The PDK used here is ASAP7 with modified .lib files: the timing, capacitance and power values were changed, while the .lef, .gds and wire RC files are unchanged. All results below are for the modified .lib, and differ from what the original PDK gives.

--- src/rtl/mem_wb_stage.sv ---
// MEM stage and MEM/WB register: issues loads/stores over a req/ack port, stalls
// the pipe while waiting, and drives the register-file write port.
module mem_wb_stage #(
  parameter int TIMEOUT_CYCLES = 255
) (
  input  logic        clk,
  input  logic        rst,
  input  logic        ex_valid,
  input  logic        ex_wreg,
  input  logic [4:0]  ex_wd,
  input  logic [31:0] ex_wdata,
  input  logic [3:0]  ex_mem_op,
  input  logic [31:0] ex_mem_addr,
  input  logic [31:0] ex_store_data,
  input  logic        flush,
  output logic        stall_req,
  output logic        dm_req,
  output logic        dm_we,
  output logic [31:0] dm_addr,
  output logic [3:0]  dm_be,
  output logic [31:0] dm_wdata,
  input  logic        dm_ack,
  input  logic [31:0] dm_rdata,
  output logic        w_en,
  output logic [4:0]  w_addr,
  output logic [31:0] w_data,
  output logic        exc_misalign,
  output logic        bus_err
);

  localparam logic [3:0] OP_LB  = 4'd1;
  localparam logic [3:0] OP_LBU = 4'd2;
  localparam logic [3:0] OP_LH  = 4'd3;
  localparam logic [3:0] OP_LHU = 4'd4;
  localparam logic [3:0] OP_LW  = 4'd5;
  localparam logic [3:0] OP_SB  = 4'd6;
  localparam logic [3:0] OP_SH  = 4'd7;
  localparam logic [3:0] OP_SW  = 4'd8;

  localparam int CNT_W = (TIMEOUT_CYCLES < 2) ? 1 : $clog2(TIMEOUT_CYCLES + 1);
  localparam logic [CNT_W-1:0] TO_VAL = CNT_W'(TIMEOUT_CYCLES);
  localparam bit TO_EN = (TIMEOUT_CYCLES != 0);

  typedef enum logic {IDLE, ACCESS} state_t;

  function automatic logic is_mem(input logic [3:0] op);
    return (op >= OP_LB) && (op <= OP_SW);
  endfunction

  function automatic logic is_store(input logic [3:0] op);
    return (op >= OP_SB) && (op <= OP_SW);
  endfunction

  function automatic logic misaligned(input logic [3:0] op, input logic [1:0] a);
    case (op)
      OP_LH, OP_LHU, OP_SH: return a[0];
      OP_LW, OP_SW:         return |a;
      default:              return 1'b0;
    endcase
  endfunction

  function automatic logic [3:0] byte_en(input logic [3:0] op, input logic [1:0] a);
    case (op)
      OP_LB, OP_LBU, OP_SB: return 4'b0001 << a;
      OP_LH, OP_LHU, OP_SH: return a[1] ? 4'b1100 : 4'b0011;
      default:              return 4'b1111;
    endcase
  endfunction

  function automatic logic [31:0] lane_wdata(input logic [3:0] op, input logic [31:0] d);
    case (op)
      OP_SB:   return {4{d[7:0]}};
      OP_SH:   return {2{d[15:0]}};
      default: return d;
    endcase
  endfunction

  // Pick the addressed lane and sign/zero-extend it to a full register.
  function automatic logic [31:0] load_lane(input logic [3:0] op, input logic [1:0] a,
                                            input logic [31:0] d);
    logic [7:0]  b;
    logic [15:0] h;
    case (a)
      2'd0:    b = d[7:0];
      2'd1:    b = d[15:8];
      2'd2:    b = d[23:16];
      default: b = d[31:24];
    endcase
    h = a[1] ? d[31:16] : d[15:0];
    case (op)
      OP_LB:   return {{24{b[7]}}, b};
      OP_LBU:  return {24'd0, b};
      OP_LH:   return {{16{h[15]}}, h};
      OP_LHU:  return {16'd0, h};
      default: return d;
    endcase
  endfunction

  state_t           state, state_nxt;
  logic [CNT_W-1:0] cnt;
  logic [3:0]       op_p1;
  logic [4:0]       wd_p1;
  logic             wreg_p1;
  logic [1:0]       a_p1;

  logic ex_live, ex_mem, ex_mis, issue, timeout, done;

  assign ex_live = ex_valid && !flush;
  assign ex_mem  = ex_live && is_mem(ex_mem_op);
  assign ex_mis  = ex_mem && misaligned(ex_mem_op, ex_mem_addr[1:0]);
  assign issue   = ex_mem && !ex_mis;
  assign timeout = TO_EN && (cnt == TO_VAL) && !dm_ack;
  assign done    = dm_ack || timeout;

  always_comb begin
    state_nxt = state;
    stall_req = 1'b0;
    case (state)
      IDLE: begin
        if (issue) begin
          stall_req = 1'b1;
          state_nxt = ACCESS;
        end
      end
      ACCESS: begin
        stall_req = !dm_ack;
        if (done) state_nxt = IDLE;
      end
      default: state_nxt = IDLE;
    endcase
  end

  // Stage boundary: EX -> MEM/WB register and memory request
  always_ff @(posedge clk or posedge rst) begin
    if (rst) begin
      state        <= IDLE;
      cnt          <= '0;
      dm_req       <= 1'b0;
      dm_we        <= 1'b0;
      dm_addr      <= '0;
      dm_be        <= '0;
      dm_wdata     <= '0;
      w_en         <= 1'b0;
      w_addr       <= '0;
      w_data       <= '0;
      exc_misalign <= 1'b0;
      bus_err      <= 1'b0;
    end else begin
      state        <= state_nxt;
      w_en         <= 1'b0;
      exc_misalign <= 1'b0;
      bus_err      <= 1'b0;
      if (state == IDLE) begin
        cnt <= '0;
        if (issue) begin
          // Counter holds the 1-based index of the current ACCESS cycle.
          cnt      <= CNT_W'(1);
          dm_req   <= 1'b1;
          dm_we    <= is_store(ex_mem_op);
          dm_addr  <= {ex_mem_addr[31:2], 2'b00};
          dm_be    <= byte_en(ex_mem_op, ex_mem_addr[1:0]);
          dm_wdata <= lane_wdata(ex_mem_op, ex_store_data);
        end else if (ex_mis) begin
          exc_misalign <= 1'b1;
        end else if (ex_live && !ex_mem) begin
          w_en   <= ex_wreg;
          w_addr <= ex_wd;
          w_data <= ex_wdata;
        end
      end else begin
        cnt <= cnt + 1'b1;
        if (done) begin
          cnt    <= '0;
          dm_req <= 1'b0;
        end
        if (dm_ack) begin
          if (!is_store(op_p1)) begin
            w_en   <= wreg_p1;
            w_addr <= wd_p1;
            w_data <= load_lane(op_p1, a_p1, dm_rdata);
          end
        end else if (timeout) begin
          bus_err <= 1'b1;
        end
      end
    end
  end

  always_ff @(posedge clk) begin
    if (state == IDLE && issue) begin
      op_p1   <= ex_mem_op;
      wd_p1   <= ex_wd;
      wreg_p1 <= ex_wreg;
      a_p1    <= ex_mem_addr[1:0];
    end
  end

endmodule

--- config.mk ---
export PLATFORM = asap7
export DESIGN_NAME = mem_wb_stage
export DESIGN_NICKNAME = d
export VERILOG_FILES = /design/src/rtl/mem_wb_stage.sv
export SDC_FILE = /design/constraint.sdc
export NUM_CORES = 1
export LEC_CHECK = 0
export BC_NLDM_LIB_FILES = /design/modified/asap7sc7p5t_AO_RVT_FF_nldm_211120.lib /design/modified/asap7sc7p5t_INVBUF_RVT_FF_nldm_220122.lib /design/modified/asap7sc7p5t_OA_RVT_FF_nldm_211120.lib /design/modified/asap7sc7p5t_SIMPLE_RVT_FF_nldm_211120.lib /design/modified/asap7sc7p5t_SEQ_RVT_FF_nldm_220123.lib
export BUFFER_PORTS_ARGS = -buffer_cell BUFx4_ASAP7_75t_R
export CAP_MARGIN = 20
export CORE_MARGIN = 3
export CORE_UTILIZATION = 54
export CORNER = BC
export CTS_CLUSTER_SIZE = 14
export DETAILED_ROUTE_END_ITERATION = 12
export HOLD_SLACK_MARGIN = 3.0
export PLACE_DENSITY = 0.88
export SETUP_SLACK_MARGIN = 5.0
export SYNTH_ARGS = -nofsm -noshare
export SYNTH_HDL_FRONTEND = slang
export SYNTH_SLANG_ARGS = --single-unit
--- constraint.sdc ---
# times in ps, capacitances in fF
create_clock -name clk -period 520 [get_ports clk]
set_clock_uncertainty 20 [all_clocks]
set_input_delay 156 -clock clk [delete_from_list [all_inputs] [get_ports clk]]
set_output_delay 156 -clock clk [all_outputs]
set_load 3 [all_outputs]
--- asap7_excerpts/config.mk ---
# Some lines of asap7/config.mk
# The design's config.mk overrides what is set with ?=.
export DONT_USE_CELLS          = *x1p*_ASAP7* *xp*_ASAP7*
export DONT_USE_CELLS          += SDF* ICG*
export PLACE_DENSITY ?= 0.60
export MIN_ROUTING_LAYER       ?= M2
export MIN_CLK_ROUTING_LAYER   ?= M4
export MAX_ROUTING_LAYER       ?= M7
--- asap7_excerpts/tech.lef ---
# Some lines of asap7/lef/asap7_tech_1x_201209.lef
LAYER M2
  TYPE ROUTING ;
  DIRECTION HORIZONTAL ;
  WIDTH 0.018 ;
  PITCH 0.045 0.036 ;
END M2
LAYER M3
  TYPE ROUTING ;
  DIRECTION VERTICAL ;
  PITCH 0.036 ;
  WIDTH 0.018 ;
END M3
LAYER M4
  TYPE ROUTING ;
  DIRECTION HORIZONTAL ;
  PITCH 0.048 ;
  WIDTH 0.024 ;
END M4
LAYER M5
  TYPE ROUTING ;
  DIRECTION VERTICAL ;
  PITCH 0.048 ;
  WIDTH 0.024 ;
END M5
LAYER M6
  TYPE ROUTING ;
  DIRECTION HORIZONTAL ;
  PITCH 0.064 ;
  WIDTH 0.032 ;
END M6
LAYER M7
  TYPE ROUTING ;
  DIRECTION VERTICAL ;
  PITCH 0.064 ;
  WIDTH 0.032 ;
  TYPE ROUTING ;
  DIRECTION VERTICAL ;
END M7
# Some lines of asap7/lef/asap7sc7p5t_28_R_1x_220121a.lef
SITE asap7sc7p5t
  CLASS CORE ;
  SIZE 0.054 BY 0.270 ;
END asap7sc7p5t
--- asap7_excerpts/setRC.tcl ---
# Some lines of asap7/setRC.tcl
# kohm/um and fF/um, for estimates until the routed wires are extracted.
set_layer_rc -layer M2 -resistance 4.62311E-02 -capacitance 1.84542E-01
set_layer_rc -layer M3 -resistance 3.63251E-02 -capacitance 1.53955E-01
set_layer_rc -layer M4 -resistance 2.03083E-02 -capacitance 1.89434E-01
set_layer_rc -layer M5 -resistance 1.93005E-02 -capacitance 1.71593E-01
set_layer_rc -layer M6 -resistance 1.18619E-02 -capacitance 1.76146E-01
set_layer_rc -layer M7 -resistance 1.25311E-02 -capacitance 1.47030E-01
set_wire_rc -signal -resistance 3.23151E-02 -capacitance 1.73323E-01
set_wire_rc -clock -resistance 5.13971E-02 -capacitance 1.44549E-01
--- asap7_excerpts/modified/cells.lib ---
/* modified .lib: these are not the original PDK's values */
/* Excerpt of the modified library that the flow read. It holds, for a selection of cell families,
   the type with the most total area after synthesis (run 1). Some cells of the worst setup path
   after synthesis (run 1) are included. Some of that path's arcs have their delay table, with only
   the index points near the path's slews and loads. Of an arc's conditions, only those that set its
   delay on the path are kept. Further tables are examples, with their first few index points only.
   All files have the units and conditions of the first. Other cells, attributes and tables are
   omitted. */
/* /design/modified/asap7sc7p5t_AO_RVT_FF_nldm_211120.lib (modified) */
library (asap7sc7p5t_AO_RVT_FF_nldm_211120) {
  delay_model : table_lookup;
  capacitive_load_unit (1,ff);
  leakage_power_unit : "1pW";
  time_unit : "1ps";
  voltage_unit : "1V";
  nom_voltage : 0.77;
  lu_table_template (delay_template_7x7_x1) {
    variable_1 : input_net_transition;
    variable_2 : total_output_net_capacitance;
  }
  cell (AO22x1_ASAP7_75t_R) {
    area : 0.13122;
    leakage_power () {
      value : 50.3143;
    }
    pin (Y) {
      direction : output;
      function : "(A1 * A2) + (B1 * B2)";
      timing () {
        related_pin : "A1";
        timing_sense : positive_unate;
        timing_type : combinational;
        cell_rise (delay_template_7x7_x1) {
          index_1 ("5, 10, 20");
          index_2 ("0.72, 1.44");
          values ( \
            "12.9466, 15.0168", \
            "13.7488, 15.8163", \
            "15.2645, 17.3418" \
          );
        }
      }
    }
    pin (A1) {
      direction : input;
      capacitance : 0.386063;
      rise_capacitance : 0.386063;
      fall_capacitance : 0.385845;
    }
    pin (A2) {
      direction : input;
      capacitance : 0.419516;
      rise_capacitance : 0.414366;
      fall_capacitance : 0.419516;
    }
    pin (B1) {
      direction : input;
      capacitance : 0.408722;
      rise_capacitance : 0.408722;
      fall_capacitance : 0.403893;
    }
    pin (B2) {
      direction : input;
      capacitance : 0.4335;
      rise_capacitance : 0.4335;
      fall_capacitance : 0.432963;
    }
  }
}
/* /design/modified/asap7sc7p5t_INVBUF_RVT_FF_nldm_220122.lib (modified) */
library (asap7sc7p5t_INVBUF_RVT_FF_nldm_211120) {
  lu_table_template (delay_template_7x7_x1) {
    variable_1 : input_net_transition;
    variable_2 : total_output_net_capacitance;
  }
  cell (BUFx2_ASAP7_75t_R) {
    area : 0.0729;
    leakage_power () {
      value : 60.0152;
    }
    pin (Y) {
      direction : output;
      function : "A";
    }
    pin (A) {
      direction : input;
      capacitance : 0.738614;
      rise_capacitance : 0.738614;
      fall_capacitance : 0.738184;
    }
  }
  cell (BUFx3_ASAP7_75t_R) {
    area : 0.08748;
    pin (Y) {
      direction : output;
      function : "A";
      timing () {
        related_pin : "A";
        timing_sense : positive_unate;
        timing_type : combinational;
        cell_fall (delay_template_7x7_x1) {
          index_1 ("5, 10, 20");
          index_2 ("2.88, 5.76, 11.52");
          values ( \
            "8.27142, 9.90126, 12.7799", \
            "9.24048, 10.8662, 13.746", \
            "11.0888, 12.7176, 15.605" \
          );
        }
      }
    }
    pin (A) {
      direction : input;
      capacitance : 0.887697;
      rise_capacitance : 0.887508;
      fall_capacitance : 0.887697;
    }
  }
  cell (INVx1_ASAP7_75t_R) {
    area : 0.04374;
    leakage_power () {
      value : 17.9389;
    }
    pin (Y) {
      direction : output;
      function : "!A";
      timing () {
        related_pin : "A";
        timing_sense : negative_unate;
        timing_type : combinational;
        cell_rise (delay_template_7x7_x1) {
          index_1 ("5, 10");
          index_2 ("0.72, 1.44, 2.88");
          values ( \
            "3.24328, 4.47649, 6.89132", \
            "4.16623, 5.52662, 7.93057" \
          );
        }
      }
    }
    pin (A) {
      direction : input;
      capacitance : 0.799948;
      rise_capacitance : 0.799903;
      fall_capacitance : 0.799948;
    }
  }
}
/* /design/modified/asap7sc7p5t_OA_RVT_FF_nldm_211120.lib (modified) */
library (asap7sc7p5t_OA_RVT_FF_nldm_211120) {
  lu_table_template (delay_template_7x7_x1) {
    variable_1 : input_net_transition;
    variable_2 : total_output_net_capacitance;
  }
  power_lut_template (power_template_7x7_x1) {
    variable_1 : input_transition_time;
    variable_2 : total_output_net_capacitance;
  }
  cell (OA21x2_ASAP7_75t_R) {
    area : 0.10206;
    leakage_power () {
      value : 61.5644;
    }
    pin (Y) {
      direction : output;
      function : "(A1 * B) + (A2 * B)";
      timing () {
        related_pin : "A1";
        timing_sense : positive_unate;
        timing_type : combinational;
        cell_rise (delay_template_7x7_x1) {
          index_1 ("5, 10");
          index_2 ("1.44, 2.88, 5.76");
          values ( \
            "17.3581, 20.1666, 24.9774", \
            "18.9801, 21.7892, 26.5962" \
          );
        }
      }
      internal_power () {
        related_pin : "B";
        when : "(!A1 * A2)";
        rise_power (power_template_7x7_x1) {
          index_1 ("5, 10");
          index_2 ("1.44, 2.88");
          values ( \
            "0.271953, 0.284538", \
            "0.264563, 0.276313" \
          );
        }
      }
    }
    pin (A1) {
      direction : input;
      capacitance : 0.575072;
      rise_capacitance : 0.567412;
      fall_capacitance : 0.575072;
    }
    pin (A2) {
      direction : input;
      capacitance : 0.603096;
      rise_capacitance : 0.603096;
      fall_capacitance : 0.603032;
    }
    pin (B) {
      direction : input;
      capacitance : 0.591779;
      rise_capacitance : 0.591779;
      fall_capacitance : 0.585204;
    }
  }
}
/* /design/modified/asap7sc7p5t_SIMPLE_RVT_FF_nldm_211120.lib (modified) */
library (asap7sc7p5t_SIMPLE_RVT_FF_nldm_250407) {
  lu_table_template (delay_template_7x7) {
    variable_1 : input_net_transition;
    variable_2 : total_output_net_capacitance;
  }
  power_lut_template (power_template_7x7) {
    variable_1 : input_transition_time;
    variable_2 : total_output_net_capacitance;
  }
  cell (AND2x2_ASAP7_75t_R) {
    area : 0.08748;
    cell_leakage_power : 52.092;
    leakage_power () {
      value : 52.092;
    }
    pin (Y) {
      direction : output;
      function : "(A * B)";
      timing () {
        related_pin : "A";
        timing_sense : positive_unate;
        timing_type : combinational;
        cell_rise (delay_template_7x7) {
          index_1 ("5, 10, 20");
          index_2 ("1.44, 2.88");
          values ( \
            "12.021, 14.0794", \
            "12.8234, 14.8798", \
            "14.2554, 16.3227" \
          );
        }
      }
    }
    pin (A) {
      direction : input;
      capacitance : 0.672977;
      rise_capacitance : 0.672977;
      fall_capacitance : 0.659541;
    }
    pin (B) {
      direction : input;
      capacitance : 0.686643;
      rise_capacitance : 0.685605;
      fall_capacitance : 0.686643;
    }
  }
  cell (NAND2x1_ASAP7_75t_R) {
    area : 0.08748;
    cell_leakage_power : 37.9719;
    leakage_power () {
      value : 37.9719;
    }
    pin (Y) {
      direction : output;
      function : "(!A) + (!B)";
    }
    pin (A) {
      direction : input;
      capacitance : 1.04661;
      rise_capacitance : 1.04661;
      fall_capacitance : 1.01395;
    }
    pin (B) {
      direction : input;
      capacitance : 1.04813;
      rise_capacitance : 1.04657;
      fall_capacitance : 1.04813;
    }
  }
  cell (NAND2x2_ASAP7_75t_R) {
    area : 0.1458;
    pin (Y) {
      direction : output;
      function : "(!A) + (!B)";
      timing () {
        related_pin : "B";
        timing_sense : negative_unate;
        timing_type : combinational;
        cell_rise (delay_template_7x7) {
          index_1 ("20, 40");
          index_2 ("2.88, 5.76, 11.52");
          values ( \
            "14.3909, 19.334, 28.0053", \
            "18.9843, 25.4726, 35.636" \
          );
        }
      }
    }
    pin (A) {
      direction : input;
      capacitance : 2.03612;
      rise_capacitance : 2.03612;
      fall_capacitance : 1.9751;
    }
    pin (B) {
      direction : input;
      capacitance : 2.15511;
      rise_capacitance : 2.15141;
      fall_capacitance : 2.15511;
    }
  }
  cell (NOR2x1_ASAP7_75t_R) {
    area : 0.08748;
    cell_leakage_power : 27.5237;
    leakage_power () {
      value : 27.5237;
    }
    pin (Y) {
      direction : output;
      function : "(!A * !B)";
      timing () {
        related_pin : "A";
        timing_sense : negative_unate;
        timing_type : combinational;
        cell_rise (delay_template_7x7) {
          index_1 ("5, 10, 20");
          index_2 ("0.72, 1.44");
          values ( \
            "7.13901, 9.12662", \
            "8.42133, 10.4724", \
            "10.0734, 12.5188" \
          );
        }
      }
    }
    pin (A) {
      direction : input;
      capacitance : 1.1766;
      rise_capacitance : 1.13697;
      fall_capacitance : 1.1766;
    }
    pin (B) {
      direction : input;
      capacitance : 1.19253;
      rise_capacitance : 1.19253;
      fall_capacitance : 1.19041;
    }
  }
  cell (OR3x1_ASAP7_75t_R) {
    area : 0.08748;
    pin (Y) {
      direction : output;
      function : "(A) + (B) + (C)";
      timing () {
        related_pin : "B";
        timing_sense : positive_unate;
        timing_type : combinational;
        cell_fall (delay_template_7x7) {
          index_1 ("5, 10");
          index_2 ("0.72, 1.44, 2.88");
          values ( \
            "20.9464, 23.7417, 28.3833", \
            "22.0995, 24.8875, 29.5234" \
          );
        }
      }
    }
    pin (A) {
      direction : input;
      capacitance : 0.679843;
      rise_capacitance : 0.679843;
      fall_capacitance : 0.678566;
    }
    pin (B) {
      direction : input;
      capacitance : 0.637714;
      rise_capacitance : 0.625518;
      fall_capacitance : 0.637714;
    }
    pin (C) {
      direction : input;
      capacitance : 0.672119;
      rise_capacitance : 0.65849;
      fall_capacitance : 0.672119;
    }
  }
  cell (OR3x2_ASAP7_75t_R) {
    area : 0.10206;
    pin (Y) {
      direction : output;
      function : "(A) + (B) + (C)";
      timing () {
        related_pin : "C";
        timing_sense : positive_unate;
        timing_type : combinational;
        cell_fall (delay_template_7x7) {
          index_1 ("5, 10");
          index_2 ("2.88, 5.76");
          values ( \
            "29.8137, 34.9538", \
            "30.784, 35.9228" \
          );
        }
      }
    }
    pin (A) {
      direction : input;
      capacitance : 0.680754;
      rise_capacitance : 0.680754;
      fall_capacitance : 0.679677;
    }
    pin (B) {
      direction : input;
      capacitance : 0.637659;
      rise_capacitance : 0.625344;
      fall_capacitance : 0.637659;
    }
    pin (C) {
      direction : input;
      capacitance : 0.669144;
      rise_capacitance : 0.655583;
      fall_capacitance : 0.669144;
    }
  }
  cell (OR4x1_ASAP7_75t_R) {
    area : 0.10206;
    cell_leakage_power : 43.0228;
    leakage_power () {
      value : 43.0228;
    }
    pin (Y) {
      direction : output;
      function : "(A) + (B) + (C) + (D)";
      timing () {
        related_pin : "D";
        timing_sense : positive_unate;
        timing_type : combinational;
        cell_fall (delay_template_7x7) {
          index_1 ("10, 20");
          index_2 ("0.72, 1.44");
          values ( \
            "28.6369, 31.7713", \
            "30.2787, 33.4217" \
          );
        }
      }
      internal_power () {
        related_pin : "D";
        rise_power (power_template_7x7) {
          index_1 ("5, 10, 20");
          index_2 ("0.72, 1.44, 2.88");
          values ( \
            "0.558996, 0.577196, 0.593815", \
            "0.554154, 0.572655, 0.587952", \
            "0.547969, 0.560925, 0.576156" \
          );
        }
      }
    }
    pin (A) {
      direction : input;
      capacitance : 0.683207;
      rise_capacitance : 0.683207;
      fall_capacitance : 0.681595;
    }
    pin (B) {
      direction : input;
      capacitance : 0.638191;
      rise_capacitance : 0.62623;
      fall_capacitance : 0.638191;
    }
    pin (C) {
      direction : input;
      capacitance : 0.636827;
      rise_capacitance : 0.623653;
      fall_capacitance : 0.636827;
    }
    pin (D) {
      direction : input;
      capacitance : 0.655661;
      rise_capacitance : 0.641337;
      fall_capacitance : 0.655661;
    }
  }
  cell (TIEHIx1_ASAP7_75t_R) {
    area : 0.04374;
    cell_leakage_power : 0.769713;
    leakage_power () {
      value : 0.769713;
    }
    pin (H) {
      direction : output;
      function : "1";
    }
  }
  cell (XNOR2x1_ASAP7_75t_R) {
    area : 0.17496;
    pin (Y) {
      direction : output;
      function : "(A * B) + (!A * !B)";
      timing () {
        related_pin : "B";
        timing_sense : positive_unate;
        timing_type : combinational;
        when : "A";
        cell_fall (delay_template_7x7) {
          index_1 ("10, 20");
          index_2 ("1.44, 2.88");
          values ( \
            "18.6422, 22.2801", \
            "22.0538, 25.6934" \
          );
        }
      }
    }
    pin (A) {
      direction : input;
      capacitance : 1.52991;
      rise_capacitance : 1.48929;
      fall_capacitance : 1.52991;
    }
    pin (B) {
      direction : input;
      capacitance : 1.54631;
      rise_capacitance : 1.5333;
      fall_capacitance : 1.54631;
    }
  }
  cell (XNOR2x2_ASAP7_75t_R) {
    area : 0.16038;
    cell_leakage_power : 95.7063;
    leakage_power () {
      value : 95.7063;
    }
    pin (Y) {
      direction : output;
      function : "(A * B) + (!A * !B)";
    }
    pin (A) {
      direction : input;
      capacitance : 0.984838;
      rise_capacitance : 0.979005;
      fall_capacitance : 0.984838;
    }
    pin (B) {
      direction : input;
      capacitance : 0.923049;
      rise_capacitance : 0.923049;
      fall_capacitance : 0.835577;
    }
  }
}
/* /design/modified/asap7sc7p5t_SEQ_RVT_FF_nldm_220123.lib (modified) */
library (asap7sc7p5t_SEQ_RVT_FF_nldm_220123) {
  lu_table_template (delay_template_7x7) {
    variable_1 : input_net_transition;
    variable_2 : total_output_net_capacitance;
  }
  power_lut_template (passive_power_template_7x1) {
    variable_1 : input_transition_time;
  }
  cell (DFFASRHQNx1_ASAP7_75t_R) {
    area : 0.37908;
    leakage_power () {
      value : 173.511;
    }
    pin (QN) {
      direction : output;
      function : "IQN";
      timing () {
        related_pin : "CLK";
        timing_sense : non_unate;
        timing_type : rising_edge;
        cell_rise (delay_template_7x7) {
          index_1 ("5, 10");
          index_2 ("0.72, 1.44, 2.88");
          values ( \
            "41.3772, 45.3329, 51.862", \
            "43.0741, 47.0411, 53.5734" \
          );
        }
      }
    }
    pin (CLK) {
      direction : input;
      capacitance : 0.573593;
      rise_capacitance : 0.573593;
      fall_capacitance : 0.573372;
      internal_power () {
        when : "(!D * !RESETN * !SETN * !QN)";
        rise_power (passive_power_template_7x1) {
          index_1 ("5, 10");
          values ( \
            "0.43485, 0.428558" \
          );
        }
      }
    }
    pin (D) {
      direction : input;
      capacitance : 0.710709;
      rise_capacitance : 0.710709;
      fall_capacitance : 0.707383;
    }
    pin (RESETN) {
      direction : input;
      capacitance : 0.915316;
      rise_capacitance : 0.915316;
      fall_capacitance : 0.912345;
    }
    pin (SETN) {
      direction : input;
      capacitance : 1.32748;
      rise_capacitance : 1.32481;
      fall_capacitance : 1.32748;
    }
    ff (IQN,IQNN) {
      clear : "!SETN";
      clocked_on : "CLK";
      next_state : "!D";
      preset : "!RESETN";
    }
  }
}
The following results are with the modified .lib, not the original.
## Yosys cells after proc, flatten, opt, wreduce, memory -nomap -nowiden

Index checks and enable logic that the tools add are counted.

| cells by class | value |
|---|---|
| equal/unequal tests | 20 |
| shift operators | 1 |
| reduce and logical (&&, ||, !) cells | 25 |
| add/subtract/negate cells | 1 |
| bitwise operators | 1 |
| order comparisons | 5 |
| multiplexer cells | 41 |

Operators by type and width:

| cell | count |
|---|---|
| $mux 32 | 6 |
| $pmux 32 s4 | 1 |
| $pmux 32 s2 | 1 |
| $mux 5 | 6 |
| $pmux 8 s3 | 1 |
| $eq 4x3->1 const B | 5 |
| $mux 1 | 18 |
| $eq 4x2->1 const B | 4 |
| $mux 16 | 1 |
| $mux 8 | 2 |
| $logic_and 1x1->1 | 10 |
| $add 8x1->8 const B | 1 |
| $eq 4x1->1 const B | 2 |
| $eq 8x8->1 const B | 1 |
| $ge 4x3->1 const B | 2 |
| $le 4x4->1 const B | 2 |
| $ne 2x2->1 const B | 4 |
| $pmux 4 s2 | 1 |
| $pmux 1 s2 | 3 |
| $reduce_or 3->1 | 2 |
| $reduce_and 5->1 | 1 |
| $eq 4x4->1 const B | 1 |
| $ge 4x1->1 const B | 1 |
| $logic_not 1->1 | 4 |
| other kinds (11) | 14 |

| storage, ports and cells | value |
|---|---|
| input port bits | 143 |
| register bits after elaboration | 129 |
| logic and storage cells | 110 |
| output and inout bits | 111 |

## Logic depth before layout (Yosys ltp)

Gate-level depths: netlist (run 1).

| depth | value |
|---|---|
| depth in word-level cells | 9 |
| depth in mapped cells | 8 |
| gate-level depth less buffers | 5 |

## Worst setup path before layout (run 1)

OpenSTA, ideal clock, no wires.

| timing path | value |
|---|---|
| path type | input to output |
| start | in ex_mem_op[1] |
| end | out stall_req |
| arrival time | 314.2 ps |
| setup slack | 29.8 ps |
| stages on the path | 8 |
| data required time | 344.0 ps |
| path through | BUFx3 > OR3x1 > XNOR2x1 > OR4x1 > BUFx3 > BUFx3 > OR3x2 > NAND2x2 |

| between the ends | value |
|---|---|
| word-level cells in the longest chain between the ends | 8 |

RTL lines:

| item | RTL line | text |
|---|---|---|
| start, declared | 12 | `input logic [3:0] ex_mem_op,` |
| $eq 4x3->1, or another cell as far along | 55 | `case (op)` |
| $reduce_or 3->1, or another cell as far along | 55 |  |
| $pmux 1 s2 or $logic_and 1x1->1 (tied branches) | 55, 109 |  |
| $logic_and 1x1->1 | 110 | `assign ex_mis = ex_mem && misaligned(ex_mem_op, ex_mem_addr[1:0]);` |
| $logic_not 1->1 | 111 | `assign issue = ex_mem && !ex_mis;` |
| $logic_and 1x1->1 * | 111 |  |
| $mux 1 * | 120 | `if (issue) begin` |
| $pmux 1 s2 * | 118 | `case (state)` |
| end, declared | 16 | `output logic stall_req,` |

Mark *: on every way between the ends. The rest lies on a longest branch, timed or not.

## Worst setup path in the final report (run 1)

| timing path | value |
|---|---|
| start | in ex_mem_op[0] |
| end | out stall_req |

Same word-level chain as after synthesis.

## The excerpt's cells in the synthesized netlist (run 1)

Instances and area:

| cell type | count | area (um^2) |
|---|---|---|
| DFFASRHQNx1 | 117 | 44.352 |
| OA21x2 | 104 | 10.614 |
| OR4x1 | 90 | 9.185 |
| INVx1 | 131 | 5.730 |
| BUFx2 | 71 | 5.176 |
| AND2x2 | 52 | 4.549 |
| AO22x1 | 32 | 4.199 |
| NAND2x1 | 11 | 0.962 |
| OR3x1 | 10 | 0.875 |
| NOR2x1 | 7 | 0.612 |
| BUFx3 | 6 | 0.525 |
| XNOR2x2 | 2 | 0.321 |
| NAND2x2 | 2 | 0.292 |
| XNOR2x1 | 1 | 0.175 |
| OR3x2 | 1 | 0.102 |
| TIEHIx1 | 1 | 0.044 |
| other types (19) | 209 | 26.331 |
| all cells | 847 | 114.045 |

## Cell delays on the worst setup path before layout (run 1)

OpenSTA, ideal clock, no wires.

| launch | value |
|---|---|
| path type | input to output |
| arrival at the input port | 156.0 ps |

Arc by arc:

| cell type | timing arc | edge in and out | input slew (ps) | fanout | output load (fF) | cell delay (ps) |
|---|---|---|---|---|---|---|
| BUFx3 | A -> Y | fall -> fall | 0.0 | 8 | 6.01 | 9.1 |
| OR3x1 | B -> Y | fall -> fall | 7.9 | 1 | 1.55 | 24.7 |
| XNOR2x1 | B -> Y | fall -> fall | 13.8 | 3 | 1.54 | 20.2 |
| OR4x1 | D -> Y | fall -> fall | 14.7 | 1 | 0.89 | 30.1 |
| BUFx3 | A -> Y | fall -> fall | 11.8 | 10 | 9.87 | 13.3 |
| BUFx3 | A -> Y | fall -> fall | 11.6 | 10 | 5.54 | 11.0 |
| OR3x2 | C -> Y | fall -> fall | 7.5 | 3 | 5.37 | 34.7 |
| NAND2x2 | B -> Y | fall -> rise | 21.9 | 1 | 3.00 | 15.0 |

| end of the path | value |
|---|---|
| arrival time | 314.2 ps |
| data required time | 344.0 ps |
| setup slack | 29.8 ps |

The following results are with the modified .lib, not the original.
==> impl_metrics.csv, run 1 <==
group,metric,value,unit
routing,wl_per_cell,2.72,µm
timing,hold_viol,0,
synthesis,synth_ff_type,"DFFASRHQNx1",
clocking,clk_pin_slew,8,ps
clocking,cts_buffers,17,
placed_design,port_buffers,251,
power,power.switching,0.000622,W
grt,grt_max_degree,82,
power,seqPwrFrac,34.6,%
synthesis,synth_common_cells,"131 x INVx1, 117 x DFFASRHQNx1, 104 x OA21x2",
clocking,cts_resized,0,
routing,wl_m3,1420,µm
grt,grt_overflow,0,
die,die_y,20.5,µm
synthesis,yosysTopAreaCell,"DFFASRHQNx1",
power,netSwitchingFraction,29.5,%
synthesis,ys_seq_elements,129,
grt,grt_pass1_wl,5160,µm
power,p_int,0.00148,W
setup_path,cp_data_arrival_time,325,ps
outcome,status,"finished, final reports clean",
timing,finalSetupTns,0,ps
clocking,clk_path_buf_depth,2,
timing,rsz0062_at_grt,"no",
power,power.density,14200,nW/µm²
synthesis,syn_area,114,µm²
synthesis,synth_cell_type_count,35,
timing,setup_viol,0,
die,placementRows,52,
layout,final_area,149,µm²
setup_path,path_max_fanout,23,
die,start_util,56.1,%
timing,worst_pin_slew,205,ps
die,ioPinCount,254,
setup_path,end_kind,"output port",
clocking,clkSinkCount,129,
die,die_area,422,µm²
clocking,cts_hold_buf,0,
timing,slew_headroom,36.0,%
synthesis,post_synth.cell_area_avg,0.135,µm²
routing,drt-total-wl,3500,µm
setup_path,worstSetupStartpointType,"primary input",
routing,wl_m4,644,µm
synthesis,ys_seq_area_share,42.0,%
routing,vias_per_cell,7.60,
setup_path,worstSetupPathType,"in -> out",
placed_design,hpwl,2680,µm
hold_path,hold_class,"reg -> reg",
routing,drtPass1Iterations,4,
clocking,htreeDepth,4,
clocking,post_cts.repair.setup_buffers,0,
power,power.leakage,54.8,nW
timing,period_share,96.3,%
clocking,cts_tree,"done",
synthesis,synth_top_area_share,38.9,%
grt,grt_pass1_vias,8883,
layout,final_nets,1311,
synthesis,synth_warnings,1,
routing,antenna_left,0,
placed_design,gp_congestion,0.582,
synthesis,synth.area.top_cells,"DFFASRHQNx1 39%, OA21x2 9.3%, OR4x1 8.1%, INVx1 5.0%, BUFx2 4.5%",
layout,drive_gt1_share,44.5,%
power,p_comb_share,41.1,%
routing,vias,9770,
job,drv_cap,0,
setup_path,critPathRequiredTime,344,ps
layout,area_growth,30.4,%
clocking,cts_root_buf,"BUFx4",
synthesis,synth.most_common_cell,"INVx1",
clocking,clock_latency,40,ps
routing,wirelength_m2,998,µm
placed_design,placed_area,143,µm²
timing,fin_crit,501,ps
synthesis,synthCells,847,
synthesis,async_flop_share,90.7,%
power,ir_drop,4.46,mV
grt,grt_util_all_layers,9.64,%
timing,timing.fmax,2.00,GHz
routing,first_iter_violations,291,
layout,antenna_cells,0,
routing,drc,0,
die,core,203,µm²
power,clock_power_share,24.2,%
timing,slew_viol_final,0,
die,chipWidth,20.5,µm
[kinds of logic after synthesis]
logic type,count (synthesis),synth area share (%)
AOI/OAI and AO/OA,260,26.6
DFF,129,42.0
other,2,0.0767
buffers and inverters,208,10.0
and+or+nand+nor,243,20.6
xor gates and xnor gates,5,0.716
[power by group through the flow]
stage | Combinational, W | Sequential (W) | Clock, W
CTS | 0.000872 | 0.000730 | 0.000511
finish | 0.000866 | 0.000730 | 0.000510
global route | 0.000898 | 0.000735 | 0.000524
global placement | 0.000864 | 0.000734 | 0
detailed placement | 0.000869 | 0.000736 | 0
floorplan | 0.000554 | 0.000728 | 0
[final timing paths]
path | end | cells after the start | slack, ps | startpoint
min reg2reg | w_addr[1] | 1 | 22 | w_addr[1]
min | w_addr[1] | 1 | 22 | w_addr[1]
max reg2reg | op_p1[0] | 7 | 192 | state
min in group asynchronous | w_data[18] | 2 | 96 | rst
max | stall_req | 7 | 19 | ex_mem_op[0]
max in group asynchronous | dm_be[1] | 3 | 316 | rst
[cell type report]
type / count / area (µm²)
Inverter: 131 / 5.74
Clock inverter: 9 / 0.773
Timing Repair Buffer: 262 / 26.6
Tap cell: 104 / 3.03
Multi-Input combinational cell: 508 / 54.7
Clock buffer: 23 / 4.75
Fill cell: 1026 / 54.5
Tie cell: 119 / 5.21
Sequential cell: 129 / 47.9
[layout by cell type (no fill, tap or decap), types with 12 or more instances in the layout]
master	Yosys	final
BUFx4	0	252
INVx1	131	130
DFFASRHQNx1	117	117
TIEHIx1	1	117
OA21x2	104	104
OR4x1	90	89
AND2x2	52	52
AND3x1	46	46
OA211x2	41	41
AO21x1	41	41
AO22x1	32	32
OR5x1	17	17
BUFx10	0	16
AOI21x1	14	14
OA31x2	12	12
DFFHQNx1	12	12
[flip-flops by register name, summed over array words and instances (netlist names)]
| name | flops |
|---|---|
| exc_misalign | 1 |
| dm_be | 4 |
| w_data | 32 |
| dm_we | 1 |
| op_p1 | 4 |
| bus_err | 1 |
| a_p1 | 2 |
| state | 1 |
| dm_addr | 30 |
| cnt | 8 |
| dm_wdata | 32 |
| wreg_p1 | 1 |
| w_en | 1 |
| w_addr | 5 |
| dm_req | 1 |
| wd_p1 | 5 |
[stage by stage]
stage	hold slack [ps]	std cells	power, W	util, %	worst slack [ps]
global route	22.5	1285	0.00216	73.2	16.0
CTS	21.8	1285	0.00211	73.2	21.5
global placement	21.7	1253	0.00160	70.5	22.7
floorplan	19.8	964	0.00128	-	29.8
detailed placement	21.7	1253	0.00160	70.5	21.9
finish	21.8	1285	0.00211	73.2	19.0
[routing by layer]
layer  vias to the layer above  global-route usage [%]  part of all wire [%]
M6                           2                       0                     0
M5                           4                    7.46                    12
M4                         217                    6.89                    18
M2                        5125                    18.0                    29
M1                        3523                       -                     -
M3                         899                    16.0                    41
M7                           -                       0                 0.057
[critical path, stage by stage]
cell and delay [ps]:
BUFx4 15, OR3x1 28, XNOR2x1 21, OR4x2 37, OR3x2 37, NAND2x2 11, BUFx4 13
Note: power is estimated with default switching activity, not from simulation.
==> run 2, diff against run 1 <==
--- a/config.mk
+++ b/config.mk
@@ -5,11 +5,12 @@
 export SDC_FILE = /design/constraint.sdc
 export NUM_CORES = 1
 export LEC_CHECK = 0
+export ABC_AREA = 1
 export BC_NLDM_LIB_FILES = /design/modified/asap7sc7p5t_AO_RVT_FF_nldm_211120.lib /design/modified/asap7sc7p5t_INVBUF_RVT_FF_nldm_220122.lib /design/modified/asap7sc7p5t_OA_RVT_FF_nldm_211120.lib /design/modified/asap7sc7p5t_SIMPLE_RVT_FF_nldm_211120.lib /design/modified/asap7sc7p5t_SEQ_RVT_FF_nldm_220123.lib
 export BUFFER_PORTS_ARGS = -buffer_cell BUFx4_ASAP7_75t_R
 export CAP_MARGIN = 20
 export CORE_MARGIN = 3
-export CORE_UTILIZATION = 54
+export CORE_UTILIZATION = 55
 export CORNER = BC
 export CTS_CLUSTER_SIZE = 14
 export DETAILED_ROUTE_END_ITERATION = 12
The following results are with the modified .lib, not the original.
==> run 2 against run 1 <==
  * Critical path depth is 1 lower
  * Worst setup slack gained 74 ps
  * Sequential power barely moved
  * Critical path type unchanged
  * Critical endpoint unchanged
==> impl_metrics.csv, run 2 <==
group,metric,value,unit
routing,drt-total-wl,3400,µm
grt,grt_max_degree,83,
synthesis,synth-compound-area-share,38.5,%
grt,grt_pass1_wl,5120,µm
synthesis,syn_area,124,µm²
clocking,clkSinkCount,129,
synthesis,synth_common_cells,"317 x AOI21x1, 256 x INVx1, 117 x DFFASRHQNx1",
die,die_y,21.0,µm
setup_path,path_max_fanout,7,
timing,rsz0062_at_grt,"no",
placed_design,hpwl,2670,µm
clocking,clock_latency,39,ps
synthesis,yosysTopAreaCell,"DFFASRHQNx1",
placed_design,port_buffers,251,
routing,wl_per_cell,2.33,µm
synthesis,synth.most_common_cell,"AOI21x1",
die,die_area,443,µm²
clocking,cts_tree,"done",
setup_path,worstSetupPathType,"in -> out",
layout,antenna_cells,0,
synthesis,synth.area.top_cells,"DFFASRHQNx1 36%, AOI21x1 30%, INVx1 9.0%, NOR2x1 4.1%, BUFx2 3.4%",
layout,largestRegisters,"dm_wdata: 32 flops, w_data: 32 flops, dm_addr: 30 flops",
die,ioPinCount,254,
layout,n_fill_cell,1104,
timing,fin_hold_ws,20.4,ps
synthesis,async_flop_share,90.7,%
routing,drc,0,
clocking,post_cts.repair.setup_buffers,0,
clocking,cts_buffers,17,
layout,final_cells,1456,
setup_path,worstSetupStartpointType,"primary input",
placed_design,gp_congestion,0.561,
synthesis,synth_comb_area_leader,"compound AO/OA/AOI/OAI gates",
setup_path,crit_top_cell,"BUFx4",
placed_design,place_inst,1425,
timing,fin_crit,427,ps
timing,timing.fmax,2.34,GHz
routing,first_iter_violations,141,
clocking,cts_root_buf,"BUFx4",
setup_path,cp_cell_sequence,"BUFx4 -> INVx3 -> AND4x1 -> OA21x2 -> AO21x1 -> BUFx4",
die,placementRows,54,
routing,vias_per_cell,6.70,
layout,area_growth,29.6,%
setup_path,cp_data_arrival_time,251,ps
timing,finalSetupTns,0,ps
routing,drtPass1Iterations,4,
outcome,status,"finished, final reports clean",
synthesis,ys_seq_elements,129,
die,core,219,µm²
synthesis,synth_top_area_share,35.6,%
routing,wl_m4,694,µm
synthesis,synth_warnings,1,
routing,wl_m3,1390,µm
synthesis,synth_cell_type_count,27,
timing,slew_viol_final,0,
timing,period_share,82.1,%
layout,mostFrequentLayoutCell,"AOI21x1",
hold_path,hold_class,"reg -> reg",
grt,grt_pass1_vias,9038,
power,ir_drop,4.32,mV
synthesis,synth_ff_type,"DFFASRHQNx1",
clocking,clk_pin_slew,8,ps
routing,vias,9754,
layout,drive_gt1_share,25.8,%
layout,final_nets,1479,
setup_path,cp_slowest_cell,"AND4x1",
grt,grt_overflow,0,
synthesis,post_synth.cell_area_avg,0.125,µm²
clocking,htreeDepth,4,
layout,multiInputGateArea,60.2,µm²
timing,worst_pin_slew,164,ps
synthesis,synthSimpleGateAreaFrac,9.77,%
timing,setup_viol,0,
die,start_util,56.9,%
clocking,cts_hold_buf,0,
setup_path,cpPeakStageDelay,25,ps
synthesis,synthAdderAreaFrac,0,%
die,chipWidth,21.0,µm
timing,slew_headroom,48.7,%
synthesis,synth-xor-area-share,0.129,%
routing,antenna_left,0,
setup_path,end_kind,"output port",
power,power.density,13900,nW/µm²
clocking,cts_resized,0,
synthesis,synthCells,998,
layout,final_cell_mix,"317 x AOI21x1, 255 x INVx1, 252 x BUFx4, 117 x DFFASRHQNx1, 117 x TIEHIx1",
setup_path,critPathRequiredTime,344,ps
timing,hold_viol,0,
synthesis,ys_seq_area_share,38.4,%
routing,wirelength_m2,1050,µm
power,power.leakage,55.3,nW
layout,seqCellArea,47.9,µm²
clocking,clk_path_buf_depth,2,
grt,grt_util_all_layers,9.23,%
job,drv_cap,0,
## run 2: cell types whose count changed after synthesis, sizes merged, moves of 31 or more
cell,change
AND2,-31
OA21,-82
AND3,-33
OA211,-41
AOI21,+303
NOR2,+52
OR4,-90
INV,+130
## run 2: per-layer routing
metal  up-vias  part of all wire [%]  track usage, %
M2        5194                    31            18.2
M3         711                    41            15.6
M4         144                    20            7.91
M7           -                     0               0
M6           0                     0               0
M1        3703                     -               -
M5           2                   7.7            4.30
## run 2: cell type report
type / instances / area share, %
Tap cell: 108 / 1.95
Tie cell: 119 / 3.23
Sequential cell: 129 / 29.7
Multi-Input combinational cell: 543 / 37.3
Inverter: 261 / 7.14
Clock buffer: 21 / 3.01
Timing Repair Buffer: 265 / 17.0
Clock inverter: 10 / 0.696
## run 2: per-stage QoR
| step | cell area, µm² | utilization (%) | worst slack, ps | total power [W] |
|---|---|---|---|---|
| detailed placement | 155 | 71.0 | 93.4 | 0.00172 |
| floorplan | 130 | - | 86.4 | 0.00138 |
| CTS | 161 | 73.7 | 93.5 | 0.00225 |
| finish | 161 | 73.7 | 92.9 | 0.00224 |
| global placement | 155 | 70.7 | 94.7 | 0.00170 |
| global route | 161 | 73.7 | 89.9 | 0.00230 |
## run 2: path summary, 6_finish.rpt
| check | to | cells past startpoint | slack, ps | startpoint |
|---|---|---|---|---|
| max | stall_req | 6 | 93 | ex_mem_op[0] |
| max in group asynchronous | dm_wdata[4] | 3 | 260 | rst |
| min reg2reg | wd_p1[3] | 3 | 20 | wd_p1[3] |
| min | wd_p1[3] | 3 | 20 | wd_p1[3] |
| min in group asynchronous | dm_addr[29] | 2 | 116 | rst |
| max reg2reg | w_data[0] | 9 | 235 | state |
## run 2: power breakdown
part           total, W  switching, W  internal (W)  leakage [nW]
Sequential     0.000730     0.0000614      0.000668          14.2
Combinational  0.000972      0.000513      0.000458          37.4
Clock          0.000535      0.000201      0.000335          3.65
Total           0.00224      0.000776       0.00146          55.3
## run 2: cell families (layout without fill, tap and decap cells)
| kind of cell | count (synthesis) | in the layout |
|---|---|---|
| AOI/OAI and AO/OA | 409 | 409 |
| buffers and inverters | 324 | 557 |
| DFF | 129 | 129 |
| other | 2 | 119 |
| xor gates and xnor gates | 1 | 1 |
| and+or+nand+nor | 133 | 133 |
## run 2: worst max-delay path, delay by kind of cell
family,cells,cell delay (ps)
buffers and inverters,3,30
AND/OR/NAND/NOR,1,25
AO/OA/AOI/OAI,2,37
